[src/rtl/fifo_pkg.sv]
// Shared definitions for the sync_fifo reader slice: buffer occupancy encoding,
// default word width and the read-issue room test.
package fifo_pkg;

    localparam int DEFAULT_DATA_WIDTH = 8;

    typedef logic [1:0] occ_t;

    localparam occ_t OCC_EMPTY = 2'd0;
    localparam occ_t OCC_ONE   = 2'd1;
    localparam occ_t OCC_TWO   = 2'd2;

    // True when buffered plus returning words, less the one leaving, stay below two.
    function automatic logic can_issue(input occ_t occ, input logic inflight, input logic pop);
        return ({1'b0, occ} + {2'b00, inflight}) < ({1'b0, OCC_TWO} + {2'b00, pop});
    endfunction

endpackage

[src/rtl/sync_fifo_reader_if.sv]
// FIFO read-side and output stream signals of the sync_fifo reader.
// master is the reader's view, slave is the FIFO/consumer side.
interface sync_fifo_reader_if #(parameter int DATA_WIDTH = fifo_pkg::DEFAULT_DATA_WIDTH);

    logic                  fifo_empty;
    logic                  fifo_read_en;
    logic [DATA_WIDTH-1:0] fifo_data_out;
    logic                  m_valid;
    logic                  m_ready;
    logic [DATA_WIDTH-1:0] m_data;

    modport master (
        input  fifo_empty,
        input  fifo_data_out,
        input  m_ready,
        output fifo_read_en,
        output m_valid,
        output m_data
    );

    modport slave (
        output fifo_empty,
        output fifo_data_out,
        output m_ready,
        input  fifo_read_en,
        input  m_valid,
        input  m_data
    );

endinterface

[src/rtl/fifo_skid_buf2.sv]
// Two-entry output buffer: storage, head/tail pointers and occupancy count.
// clear empties the buffer synchronously; storage is zeroed only by reset.
module fifo_skid_buf2 import fifo_pkg::*; #(
    parameter int DATA_WIDTH = DEFAULT_DATA_WIDTH
) (
    input  logic                  clk,
    input  logic                  reset,
    input  logic                  clear,
    input  logic                  push,
    input  logic [DATA_WIDTH-1:0] push_data,
    input  logic                  pop,
    output logic [DATA_WIDTH-1:0] head_data,
    output occ_t                  occ
);

    logic [DATA_WIDTH-1:0] mem [2];
    logic                  wr_ptr;
    logic                  rd_ptr;

    always_ff @(posedge clk or negedge reset) begin
        if (!reset) begin
            mem[0] <= '0;
            mem[1] <= '0;
            wr_ptr <= 1'b0;
            rd_ptr <= 1'b0;
            occ    <= OCC_EMPTY;
        end else if (clear) begin
            wr_ptr <= 1'b0;
            rd_ptr <= 1'b0;
            occ    <= OCC_EMPTY;
        end else begin
            if (push) begin
                mem[wr_ptr] <= push_data;
                wr_ptr      <= ~wr_ptr;
            end
            if (pop) begin
                rd_ptr <= ~rd_ptr;
            end
            // Simultaneous push and pop leaves the count unchanged.
            if (push && !pop) begin
                occ <= occ + 2'd1;
            end else if (pop && !push) begin
                occ <= occ - 2'd1;
            end
        end
    end

    assign head_data = mem[rd_ptr];

endmodule

[src/rtl/sync_fifo_reader.sv]
// Turns the sync_fifo read port (one-cycle read latency) into a valid/ready stream.
// Define SYNC_FIFO_READER_CNT_EN to add the 16-bit word_count output.
module sync_fifo_reader import fifo_pkg::*; #(
    parameter int DATA_WIDTH = DEFAULT_DATA_WIDTH
) (
    input  logic               clk,
    input  logic               reset,
    input  logic               flush,
    sync_fifo_reader_if.master bus
`ifdef SYNC_FIFO_READER_CNT_EN
    ,
    output logic [15:0]        word_count
`endif
);

    logic inflight;
    logic drop;
    logic pop;
    logic capture;
    logic read_en;
    occ_t occ;

    assign pop     = bus.m_valid & bus.m_ready;
    assign drop    = inflight & flush;
    assign capture = inflight & ~drop;

    // Gated by reset so the strobe drops the instant reset asserts, not at the next edge.
    assign read_en          = reset & ~bus.fifo_empty & ~flush & can_issue(occ, inflight, pop);
    assign bus.fifo_read_en = read_en;

    always_ff @(posedge clk or negedge reset) begin
        if (!reset) begin
            inflight <= 1'b0;
        end else begin
            inflight <= read_en;
        end
    end

    fifo_skid_buf2 #(.DATA_WIDTH(DATA_WIDTH)) u_buf (
        .clk       (clk),
        .reset     (reset),
        .clear     (flush),
        .push      (capture),
        .push_data (bus.fifo_data_out),
        .pop       (pop),
        .head_data (bus.m_data),
        .occ       (occ)
    );

    assign bus.m_valid = (occ != OCC_EMPTY);

`ifdef SYNC_FIFO_READER_CNT_EN
    always_ff @(posedge clk or negedge reset) begin
        if (!reset) begin
            word_count <= 16'd0;
        end else if (flush) begin
            word_count <= 16'd0;
        end else if (pop) begin
            word_count <= word_count + 16'd1;
        end
    end
`endif

endmodule

[src/flat_wrapper.sv]
// flat-port wrapper written by rule: the top's interface ports become plain ports
module sync_fifo_reader_flat import fifo_pkg::*;
#(
    parameter int DATA_WIDTH = DEFAULT_DATA_WIDTH
)
  (clk, reset, flush, bus_fifo_empty, bus_fifo_data_out, bus_m_ready, bus_fifo_read_en, bus_m_valid, bus_m_data);
  sync_fifo_reader_if #(.DATA_WIDTH(DATA_WIDTH)) bus_i ();
  input  logic clk;
  input  logic reset;
  input  logic flush;
  input wire logic [$bits(bus_i.fifo_empty)-1:0] bus_fifo_empty;
  input wire logic [$bits(bus_i.fifo_data_out)-1:0] bus_fifo_data_out;
  input wire logic [$bits(bus_i.m_ready)-1:0] bus_m_ready;
  output wire logic [$bits(bus_i.fifo_read_en)-1:0] bus_fifo_read_en;
  output wire logic [$bits(bus_i.m_valid)-1:0] bus_m_valid;
  output wire logic [$bits(bus_i.m_data)-1:0] bus_m_data;
  assign bus_i.fifo_empty = bus_fifo_empty;
  assign bus_i.fifo_data_out = bus_fifo_data_out;
  assign bus_i.m_ready = bus_m_ready;
  assign bus_fifo_read_en = bus_i.fifo_read_en;
  assign bus_m_valid = bus_i.m_valid;
  assign bus_m_data = bus_i.m_data;
  sync_fifo_reader #(.DATA_WIDTH(DATA_WIDTH)) u_core (.clk(clk), .reset(reset), .flush(flush), .bus(bus_i));
endmodule
[config.mk]
export PLATFORM = ihp-sg13g2
export DESIGN_NAME = sync_fifo_reader_flat
export DESIGN_NICKNAME = d
export VERILOG_FILES = /design/src/rtl/fifo_pkg.sv /design/src/rtl/sync_fifo_reader_if.sv /design/src/rtl/fifo_skid_buf2.sv /design/src/rtl/sync_fifo_reader.sv /design/src/flat_wrapper.sv
export SDC_FILE = /design/constraint.sdc
export NUM_CORES = 1
export LEC_CHECK = 0
export ABC_AREA = 1
export BUFFER_PORTS_ARGS = -buffer_cell sg13g2_buf_2
export CORE_MARGIN = 25
export CORE_UTILIZATION = 30
export DETAILED_ROUTE_END_ITERATION = 8
export PLACE_DENSITY_LB_ADDON = 0.2
export RECOVER_POWER = 25
export SLEW_MARGIN = 0
export SYNTH_ARGS = -nofsm -noshare
export SYNTH_HDL_FRONTEND = slang
export SYNTH_HIERARCHICAL = 1
export SYNTH_SLANG_ARGS = --single-unit
[constraint.sdc]
create_clock -name clk -period 0.8 [get_ports clk]
set_input_delay 0.08 -clock clk [delete_from_list [all_inputs] [get_ports clk]]
set_output_delay 0.08 -clock clk [all_outputs]
set_load 0.005 [all_outputs]
==> results.md, run 1 <==
- Peak supply drop: 3.97 mV
- Setup Viol. Count Final: 26
- Synth area leaders: dfrbpq_1 53%, nand2_1 9.8%, o21ai_1 8.5%
- Via density: 5.26
- Worst skew pair latency: 0.19 ns
- Int Pwr: 2370 µW
- Leakage Power: 0.236 µW
- Core Box Area: 0.00602 mm²
- # diodes: 0
- Crit. End Element: output pin
- Port bufs: 22
- N_taps: 0
- Ports: 23
- Clock buffer depth: 2
- Synth top area share: 53.3%
- Cell Area, Synth: 0.00193 mm²
- CTS Buf Count: 5
- Pin count of the biggest net entering global routing: 9
- Die H: 130 µm
- Slew Viols, Final: 0
- Via count: 836
- Sequential area share after synthesis: 53.3%
- Combinational share of power: 25.5%
- Worst-path clk slew: 0.04 ns
- Ys Warns: 5
- DRT Pass-1 Iters: 4
- Worst-Margin Slew: 0.194 ns
- Final hold violations: 0
- Critical Path Fanout Max: 2
- Ys flop type: dfrbpq_1
- 1st-iter DRT viols: 26
- Sw Share: 21.4%
- Final WL: 3.57 mm
- Slew headroom: 92.2%
- Status: finished, violations left
- Switching power: 643 µW
- Synth-to-layout area growth: 24.3%
- Worst hold path type: input pin to flip-flop
- RSZ-0062 raised after global routing: true
- Starting Density: 32.0%
- Post-synth top area cell: dfrbpq_1
- Failing checks: setup timing
- Final critical-path required period: 0.868 ns
- Final Wtd Congestion: 0.456
- Clk sinks: 21
- Wire length per cell: 22.5 µm
- Avg Synthesized Cell Area: 17.4 µm²
- Clk pwr share: 16.0%
- Critical Path RT: 0.72 ns
- Synth Net Count: 124
- ANT nets after route: 0
- Chip Width: 130 µm
- Final setup margin: -0.0677 ns
- Number of remaining DRC errors: 0
- Count of hold-fix buffers inserted at cts: 0
- CTS tree: done
- Dpl hpwl: 2.74 mm
- Initial antenna violation count: 0
- Max cap viols: 0
- Final net count: 171
- Final worst path period share: 108%
- Core Util, Final: 39.8%
- Synth Register Bits: 21
- Share of layout cells above drive strength 1: 37.7%
- WS Path Type: flip-flop to output pin
- Grt ovf: 0
- Row count: 20
- CP Launch Type: flip-flop
- Vias in the first global route: 895
- Fmax: 1.15 GHz
- Synth Instances: 111
- Distinct cell type count after synthesis: 22
- Power density cells: 1260 mW/mm²
- Die area: 0.0169 mm²
- Clock H-tree levels: 2
- Crit path arrival time: 0.79 ns
- Pre-CTS setup slack: -0.0415 ns
- First-pass GRT wire length: 5.64 mm
- Seq pwr share: 58.5%
- GRT Total Usage: 3.05%
- CTS Root Cell: buf_4
- Max Clock Skew: 0.00269 ns
- Max-fanout violation count: 0
-- placed cells by master (no fill, tap or decap) --
cell type,netlist,layout
o21ai_1,18,18
buf_4,2,7
nand3_1,3,3
nor3_1,1,1
a21oi_2,0,1
buf_2,1,28
nor2_2,1,1
inv_4,2,2
nand2_1,26,19
inv_1,10,12
mux2_1,8,8
a21oi_1,2,1
nand2b_1,2,2
inv_8,1,1
nor2b_2,0,2
inv_2,1,2
dfrbpq_2,0,3
buf_8,1,3
xor2_1,1,1
nand3b_1,1,1
dfrbpq_1,21,18
buf_1,0,12
nand2_2,3,10
nor2b_1,4,2
xnor2_1,1,1
-- state kept, by name (all words and copies together) (netlist names) --
signal and count:
u_core/inflight 1, u_core/u_buf/mem 16, u_core/u_buf/occ 2, u_core/u_buf/rd_ptr 1, u_core/u_buf/wr_ptr 1
-- power groups by stage --
stage / Clock, µW / Combinational [µW] / Sequential [µW]
6_report: 482 / 766 / 1760
5_1_grt: 545 / 857 / 1770
4_1_cts: 493 / 744 / 1760
3_5_place_dp: 0 / 665 / 1770
3_3_place_gp: 0 / 640 / 1770
2_1_floorplan: 0 / 378 / 1770
-- timing repair --
action,CTS,global route
setup buffers,5,5
pin swaps,4,2
resized for setup,15,8
endpoints found under the setup margin,23,28
-- layer usage --
layer / vias to the layer above / global-route usage, % / routed length, µm
Metal5: - / 0 / 0
Metal4: 0 / 0 / 10
Metal3: 6 / 4.30 / 1380
Metal2: 365 / 8.35 / 2180
Metal1: 465 / - / -
-- cell type report --
class                           count  area, µm²
Sequential cell                    21       1030
Clock buffer                        5       72.6
Fill cell                         395       3630
Multi-Input combinational cell     71        729
Timing Repair Buffer               45        441
Clock inverter                      3       16.3
Inverter                           14        103
-- worst paths after layout --
check | slack, ns | cells past startpoint | start | endpoint
max reg2reg | -0.03 | 5 | u_core/inflight$_DFF_PN0_ | u_core/u_buf/wr_ptr$_DFFE_PN0P_
min reg2reg | 0.29 | 2 | u_core/u_buf/mem[14]$_DFFE_PN0P_ | u_core/u_buf/mem[14]$_DFFE_PN0P_
min | 0.08 | 3 | bus_fifo_data_out[3] | u_core/u_buf/mem[3]$_DFFE_PN0P_
max | -0.07 | 7 | u_core/inflight$_DFF_PN0_ | bus_fifo_read_en
min in group asynchronous | 0.18 | 1 | reset | u_core/u_buf/rd_ptr$_DFFE_PN0P_
max in group asynchronous | 0.35 | 2 | reset | u_core/u_buf/mem[6]$_DFFE_PN0P_
-- cells in the mapped netlist (2+ instances only) --
library cell,instances
inv_1,10
mux2_1,8
o21ai_1,18
nor2b_1,4
nand2b_1,2
buf_4,2
dfrbpq_1,21
inv_4,2
nand3_1,3
nand2_2,3
nand2_1,26
a21oi_1,2
-- kinds of logic after synthesis --
kind of cell | count (synthesis) | share of synthesized area [%]
buf+inv | 19 | 10.8
compound gates | 20 | 9.41
mux | 8 | 7.53
xor+xnor | 2 | 1.51
flops | 21 | 53.3
simple gates | 41 | 17.4
-- critical path, stage by stage, from the launching register on --
cell	delay (ns)
dfrbpq_1	0.18
buf_2	0.08
nor2_2	0.06
nand2_2	0.05
nand2_2	0.03
nor2b_1	0.03
nor2b_1	0.07
buf_2	0.09
-- per-stage QoR --
| stage | TNS (ns) | hold WS, ns | area, µm² | cells | total power (µW) |
|---|---|---|---|---|---|
| 4_1_cts | -0.453 | 0.0706 | 2360 | 158 | 3000 |
| 2_1_floorplan | 0 | 0.177 | 1940 | 111 | 2140 |
| 3_5_place_dp | -0.0752 | 0.275 | 2190 | 145 | 2440 |
| 5_1_grt | -2.48 | 0.0709 | 2400 | 159 | 3180 |
| 6_report | -0.393 | 0.0795 | 2400 | 159 | 3010 |
| 3_3_place_gp | -0.00213 | 0.273 | 2190 | 145 | 2410 |
Note: power is estimated with default switching activity, not from simulation.
==> run 2: changes to the inputs <==
ABC_AREA = not set   (was 1)
GPL_ROUTABILITY_DRIVEN = 0   (was not set)
==> run 2 against run 1 <==
Net effect: the flow still finishes with violations (setup timing); design area shrank 6.7%; synthesized area down 9.3%; power decreased by 2.6%; non-clock buffer count is 4 lower; first-iteration DRC count grew 42%; clock skew up 0.0019 ns.
==> results.md, run 2 <==
- Storage element area: 0.00103 mm² (unchanged)
- Reg with most FFs: u_core/u_buf/mem
- Synth area leaders: dfrbpq_1 59%, mux2_1 26%, xnor2_1 3.3%
- Core Box Area: 0.00545 mm² (-9.6%)
- Design area: 0.00224 mm² (-6.7%)
- # diodes: 0 (unchanged)
- Fmax: 1.07 GHz (-7.2%)
- Worst skew pair latency: 0.19 ns (about the same)
- Chip Width: 126 µm (-2.9%)
- Ports: 23 (unchanged)
- Die H: 126 µm (-2.9%)
- Number of remaining DRC errors: 0 (unchanged)
- Synth top area share: 58.8% (+5.5 points)
- Final net count: 131 (-23%)
- Crit Reg-Reg Startpoint: u_core/inflight$_DFF_PN0_
- ANT nets after route: 0 (unchanged)
- Status: finished, violations left
- Clk sinks: 21 (unchanged)
- Synth Net Count: 85 (-31%)
- HP Start: bus_fifo_empty
- Max Clock Skew: 0.00461 ns (+0.00192 ns)
- Crit. End Element: output pin
- Initial antenna violation count: 0 (unchanged)
- Synth Register Bits: 21 (unchanged)
- Dpl hpwl: 2.44 mm (-11%)
- Sequential area share after synthesis: 58.8% (+5.5 points)
- Max reg flops: 16 (unchanged)
- Largest registers: u_core/u_buf/mem (16), u_core/u_buf/occ (2)
- Commonest cells after routing, fill and taps aside: 26 x buf_2, 25 x mux2_1, 18 x dfrbpq_1, 11 x buf_1, 6 x buf_4
- Leakage Power: 0.214 µW (-9.5%)
- Synth top cells by count: 25 x mux2_1, 21 x dfrbpq_1, 4 x nor2_1, 4 x nor2b_1, 4 x xnor2_1
- Max stage delay on crit path: 0.19 ns (about the same)
- Critical Path Fanout Max: 5 (+3)
- Final setup margin: -0.135 ns (-0.0677 ns)
- CTS tree: done
- R2R Path End: u_core/u_buf/mem[11]$_DFFE_PN0P_
- Critical Path RT: 0.72 ns (about the same)
- Die area: 0.0160 mm² (-5.8%)
- Worst-Margin Slew: 0.220 ns (+0.0252 ns)
- Avg Synthesized Cell Area: 24.3 µm² (+40%)
- Multi-input logic area: 689 µm² (-5.5%)
- Synth Instances: 72 (-35%)
- Pre-CTS setup slack: -0.0783 ns (-0.0368 ns)
- CTS Root Cell: buf_4
- Critical Path, Cell by Cell: buf_8 -> o21ai_1 -> a21oi_1 -> nor4_2 -> buf_2
- Power density cells: 1310 mW/mm² (+4.4%)
- Count leader, synth: mux2_1
- Row count: 19 (-5.0%)
- Clock buffer depth: 2 (unchanged)
- Max cap viols: 0 (unchanged)
- Max-fanout violation count: 0 (unchanged)
- DRT Pass-1 Iters: 3 (-1)
- WHS Path Cells: 2 (-1)
- Vias in the first global route: 780 (-13%)
- Endpoint, Worst Hold: u_core/inflight$_DFF_PN0_
- Slew headroom: 91.2% (-1.0 points)
- Starting Density: 32.1% (+0.094 points)
- Crit path buf inv count: 2 (unchanged)
- FF-to-FF setup slack: -0.07 ns (-0.04 ns)
- Most common cell after layout, fill and taps aside: buf_2
- Final WL: 3.12 mm (-13%)
- CTS Buf Count: 5 (unchanged)
- Placed cell area: 0.00210 mm² (-3.7%)
- 1st-iter DRT viols: 37 (+42%)
- Pin count of the biggest net entering global routing: 9 (unchanged)
- Distinct cell type count after synthesis: 17 (-23%)
- N_taps: 0 (unchanged)
- Slew Viols, Final: 0 (unchanged)
- Cell Area, Synth: 0.00175 mm² (-9.3%)
- Grt ovf: 0 (unchanged)
- Post-synth top area cell: dfrbpq_1
- WS Path Type: flip-flop to output pin
- Fin cells: 119 (-25%)
- Final hold violations: 0 (unchanged)
- Ys flop type: dfrbpq_1
- Fill cells: 336 (-15%)
- Critical path's slowest cell: dfrbpq_2
- Ys Warns: 5 (unchanged)
- Worst hold path type: input pin to flip-flop
- Clock H-tree levels: 2 (unchanged)
- Setup Viol. Count Final: 26 (unchanged)
- Delay-heaviest family, CP: flip-flops
- Via count: 655 (-22%)
- RSZ-0062 raised after global routing: true
- Port bufs: 22 (unchanged)
- Synth-to-layout area growth: 27.9%
- Failing checks: setup timing
- Crit path arrival time: 0.86 ns (+0.07 ns)
- Via density: 5.50 (+4.7%)
- GRT Total Usage: 3.01% (-0.034 points)
- Peak supply drop: 5.97 mV (+50%)
- Share of layout cells above drive strength 1: 37.0% (-0.76 points)
- Final critical-path required period: 0.935 ns (+0.0677 ns)
- Final worst path period share: 117% (+8.5 points)
- Wire length per cell: 26.2 µm (+17%)
- CP Launch Type: flip-flop
- Worst-path clk slew: 0.04 ns (about the same)
- Critical path depth: 5 (-2)
- First-pass GRT wire length: 5.07 mm (-10%)
- Placed Cells: 108 (-26%)
- Worst reg-to-reg path cell count: 5 (unchanged)
run 2: cell types whose count changed after synthesis, moves of 2 or more:
cell      delta
o21ai_1     -17
nand2_1     -25
nor2_1       +4
buf_4        -2
xnor2_1      +3
nand2_2      -3
inv_1        -8
mux2_1      +17
nand2b_1     -2
nand3_1      -3
run 2: stage by stage:
stage	utilization, %	TNS [ns]	total power, µW	hold WS (ns)
6_report	41.1	-1.00	2930	0.0156
5_1_grt	41.1	-2.64	3090	0.00674
4_1_cts	41.2	-1.29	2970	0.0101
3_5_place_dp	38.6	-0.807	2430	0.218
3_3_place_gp	38.6	-0.344	2420	0.212
2_1_floorplan	-	-1.29	2110	0.136
run 2: how the worst max path moves through the flow:
stage | startpoint | end
3_3_place_gp | u_core/inflight$_DFF_PN0_ | u_core/u_buf/mem[9]$_DFFE_PN0P_
4_1_cts | u_core/u_buf/occ[0]$_DFFE_PN0P_ | bus_fifo_read_en
6_report | u_core/u_buf/occ[0]$_DFFE_PN0P_ | bus_fifo_read_en
3_5_place_dp | u_core/inflight$_DFF_PN0_ | u_core/u_buf/mem[12]$_DFFE_PN0P_
5_1_grt | u_core/inflight$_DFF_PN0_ | bus_fifo_read_en
2_1_floorplan | u_core/inflight$_DFF_PN0_ | u_core/u_buf/mem[10]$_DFFE_PN0P_
run 2: power by group:
group          total (µW)  internal (µW)  switching [µW]
logic                 720            463             258
clock network         476            241             235
registers            1740           1670            64.3
total                2930           2380             557
run 2: metal layers:
layer	vias up	wire length, µm	global-route usage (%)
Metal1	361	-	-
Metal2	292	1700	7.41
Metal3	2	1400	4.92
Metal4	0	12	0
Metal5	-	0	0
run 2: layout make-up:
type                       count  share of cell area [%]
clock buffer                   5                    3.24
sequential                    21                    46.2
multi-input combinational     46                    30.8
inverter                       3                    1.05
timing repair buffer          41                    17.9
clock inverter                 3                   0.730
run 2: timing repair:
item | in CTS | in global routing
resized for setup | 4 | 3
endpoints found under the hold margin | 0 | 0
endpoints found under the setup margin | 26 | 29
pin swaps | 1 | 1
hold buffers | 0 | 0
setup buffers | 4 | 2
run 2: cells by family after synthesis:
group | Yosys count | share of synthesized area [%]
DFF | 21 | 58.8
buffers and inverters | 5 | 2.18
and+or+nand+nor | 13 | 7.57
AOI/OAI and AO/OA | 4 | 2.18
xor gates and xnor gates | 4 | 3.32
muxes | 25 | 25.9
==> run 3: changes to the inputs <==
SETUP_SLACK_MARGIN = 0.4   (was not set)
==> run 3 against run 2 <==
Net effect: sequential power is essentially flat; via count shrank 2.3%; critical path depth is the same; largest power group unchanged; critical endpoint unchanged; highest routed layer is now Metal3; design area grew 1.7%; setup slack gained 0.0040 ns; the flow still finishes with violations (setup timing); sequential cell count is the same; first-iteration DRC count shrank 14%; clock skew grew 0.0019 ns; global-route usage shrank 0.11 points.
==> results.md, run 3 (synthesized netlist as in run 2, its figures left out) <==
- Die H: 126 µm (unchanged)
- GRT Total Usage: 2.90% (-0.11 points)
- Count of hold-fix buffers inserted at cts: 0 (unchanged)
- DRT Pass-1 Iters: 2 (-1)
- Grt ovf: 0 (unchanged)
- Status: finished, violations left
- Worst hold path type: input pin to flip-flop
- Crit. End Element: output pin
- Final setup margin: -0.131 ns (+0.00398 ns)
- Max reg flops: 16 (unchanged)
- Switching power: 560 µW (+0.61%)
- Critical path origin: u_core/u_buf/occ[0]$_DFFE_PN0P_
- Failing checks: setup timing
- Crit Reg-Reg Startpoint: u_core/inflight$_DFF_PN0_
- WS Path Type: flip-flop to output pin
- Final net count: 132 (+0.76%)
- Core Util, Final: 41.8% (+0.70 points)
- Fin cells: 120 (+0.84%)
- CTS Root Cell: buf_4
- Slew headroom: 91.6% (+0.38 points)
- Final WL: 3.02 mm (-3.0%)
- Combinational share of power: 25.3% (+0.7 points)
- Largest registers: u_core/u_buf/mem (16), u_core/u_buf/occ (2)
- Wire length per cell: 25.2 µm (-3.8%)
- Max-fanout violation count: 0 (unchanged)
- RSZ-0062 raised after global routing: true
- Commonest cells after routing, fill and taps aside: 26 x buf_2, 25 x mux2_1, 19 x dfrbpq_1, 10 x buf_1, 6 x buf_4
- Design area: 0.00228 mm² (+1.7%)
- Clock H-tree levels: 2 (unchanged)
- Power density cells: 1300 mW/mm² (-0.83%)
- 1st-iter DRT viols: 32 (-14%)
- Int Pwr: 2400 µW (+0.92%)
- Reg with most FFs: u_core/u_buf/mem
- Final worst path period share: 116% (-0.50 points)
- Sw Share: 18.9% (-0.048 points)
- Final critical-path required period: 0.931 ns (-0.00397 ns)
- Critical Path RT: 0.72 ns (about the same)
- Crit path arrival time: 0.85 ns (about the same)
- Max cap viols: 0 (unchanged)
- Slew Viols, Final: 0 (unchanged)
- Placed Cells: 109 (+0.93%)
- Share of layout cells above drive strength 1: 37.5% (+0.53 points)
- Port bufs: 22 (unchanged)
- Via count: 640 (-2.3%)
- Max Clock Skew: 0.00653 ns (+0.00192 ns)
- ANT nets after route: 0 (unchanged)
- Synth-to-layout area growth: 30.1%
- Worst skew pair latency: 0.19 ns (about the same)
- Dpl hpwl: 2.38 mm (-2.6%)
- Wl on Metal2: 1.61 mm (-5.6%)
- Via density: 5.33 (-3.1%)
- Placed cell area: 0.00210 mm² (-0.26%)
- Most common cell after layout, fill and taps aside: buf_2
- Initial antenna violation count: 0 (unchanged)
- Starting Density: 32.1% (unchanged)
- First-pass GRT wire length: 4.94 mm (-2.5%)
- Pin count of the biggest net entering global routing: 9 (unchanged)
- Final hold violations: 0 (unchanged)
- N_taps: 0 (unchanged)
- Clock buffer depth: 2 (unchanged)
- Chip Width: 126 µm (unchanged)
- Clk pwr share: 16.1% (about the same)
- Setup Viol. Count Final: 27 (+3.8%)
- Die area: 0.0160 mm² (unchanged)
- # diodes: 0 (unchanged)
- Worst-path clk slew: 0.05 ns (about the same)
- Pre-CTS setup slack: -0.0622 ns (+0.0161 ns)
- CTS Buf Count: 5 (unchanged)
- Leakage Power: 0.211 µW (-1.5%)
- Core Box Area: 0.00545 mm² (unchanged)
- Worst-Margin Slew: 0.210 ns (-0.00959 ns)
- Vias in the first global route: 781 (+0.13%)
- CTS tree: done
- Fmax: 1.07 GHz (+0.43%)
- Seq pwr share: 58.6% (-0.6 points)
- Peak supply drop: 5.75 mV (-3.7%)
- Critical Path Fanout Max: 3 (-2)
- CP Launch Type: flip-flop
- Number of remaining DRC errors: 0 (unchanged)
- HP Start: bus_fifo_empty
- Ports: 23 (unchanged)
- Routed Metal3 length: 1.42 mm (+1.1%)
- Metal4 wire len: 0 µm (-100%)
- Row count: 19 (unchanged)
- Clk sinks: 21 (unchanged)
## run 3: routing by layer
metal	track usage [%]	share of wire [%]
Metal3	4.92	47
Metal5	0	0
Metal2	6.88	53
Metal4	0	0
## run 3: worst paths after layout
| check | end | slack, ns | cells past startpoint |
|---|---|---|---|
| worst min register to register | u_core/u_buf/mem[7]$_DFFE_PN0P_ | 0.32 | 1 |
| max in group asynchronous | u_core/u_buf/mem[14]$_DFFE_PN0P_ | 0.37 | 2 |
| worst max register to register | u_core/u_buf/mem[15]$_DFFE_PN0P_ | -0.08 | 5 |
| worst max-delay path | bus_fifo_read_en | -0.13 | 5 |
| min in group asynchronous | u_core/u_buf/occ[0]$_DFFE_PN0P_ | 0.23 | 1 |
| worst min-delay path | u_core/inflight$_DFF_PN0_ | 0.08 | 3 |
## run 3: cell type report
type | count | area (µm²)
fill | 338 | 3170
clock buffer | 5 | 72.6
timing repair buffer | 42 | 441
clock inverter | 3 | 16.3
inverter | 3 | 23.6
sequential | 21 | 1030
multi-input combinational | 46 | 689
## run 3: through the flow
stage          total power [µW]  TNS (ns)  hold WS [ns]
6_report                   2960     -1.57        0.0773
5_1_grt                    3110     -3.30        0.0687
4_1_cts                    2990     -1.83        0.0106
3_5_place_dp               2410    -0.882         0.217
3_3_place_gp               2400    -0.538         0.211
2_1_floorplan              2140     -1.27         0.136
## run 3: power groups by stage
stage                     sequential, µW  combinational (µW)  clock [µW]
final                               1730                 748         477
after global routing                1750                 828         533
after CTS                           1740                 761         489
after detailed placement            1740                 661           0
after global placement              1740                 656           0
after floorplan                     1740                 395           0
## run 3: worst max-delay path: stages (launching register included)
cell      delay [ns]
dfrbpq_2        0.20
buf_8           0.07
o21ai_1         0.08
a21oi_1         0.09
nor4_2          0.11
buf_2           0.11
## run 3: what timing repair did
action                     4_1_cts  5_1_grt
pin swaps                        2        1
setup buffers                    2        1
gates resized for setup          8        2
setup endpoints to repair       31       31
cloned                           0        0
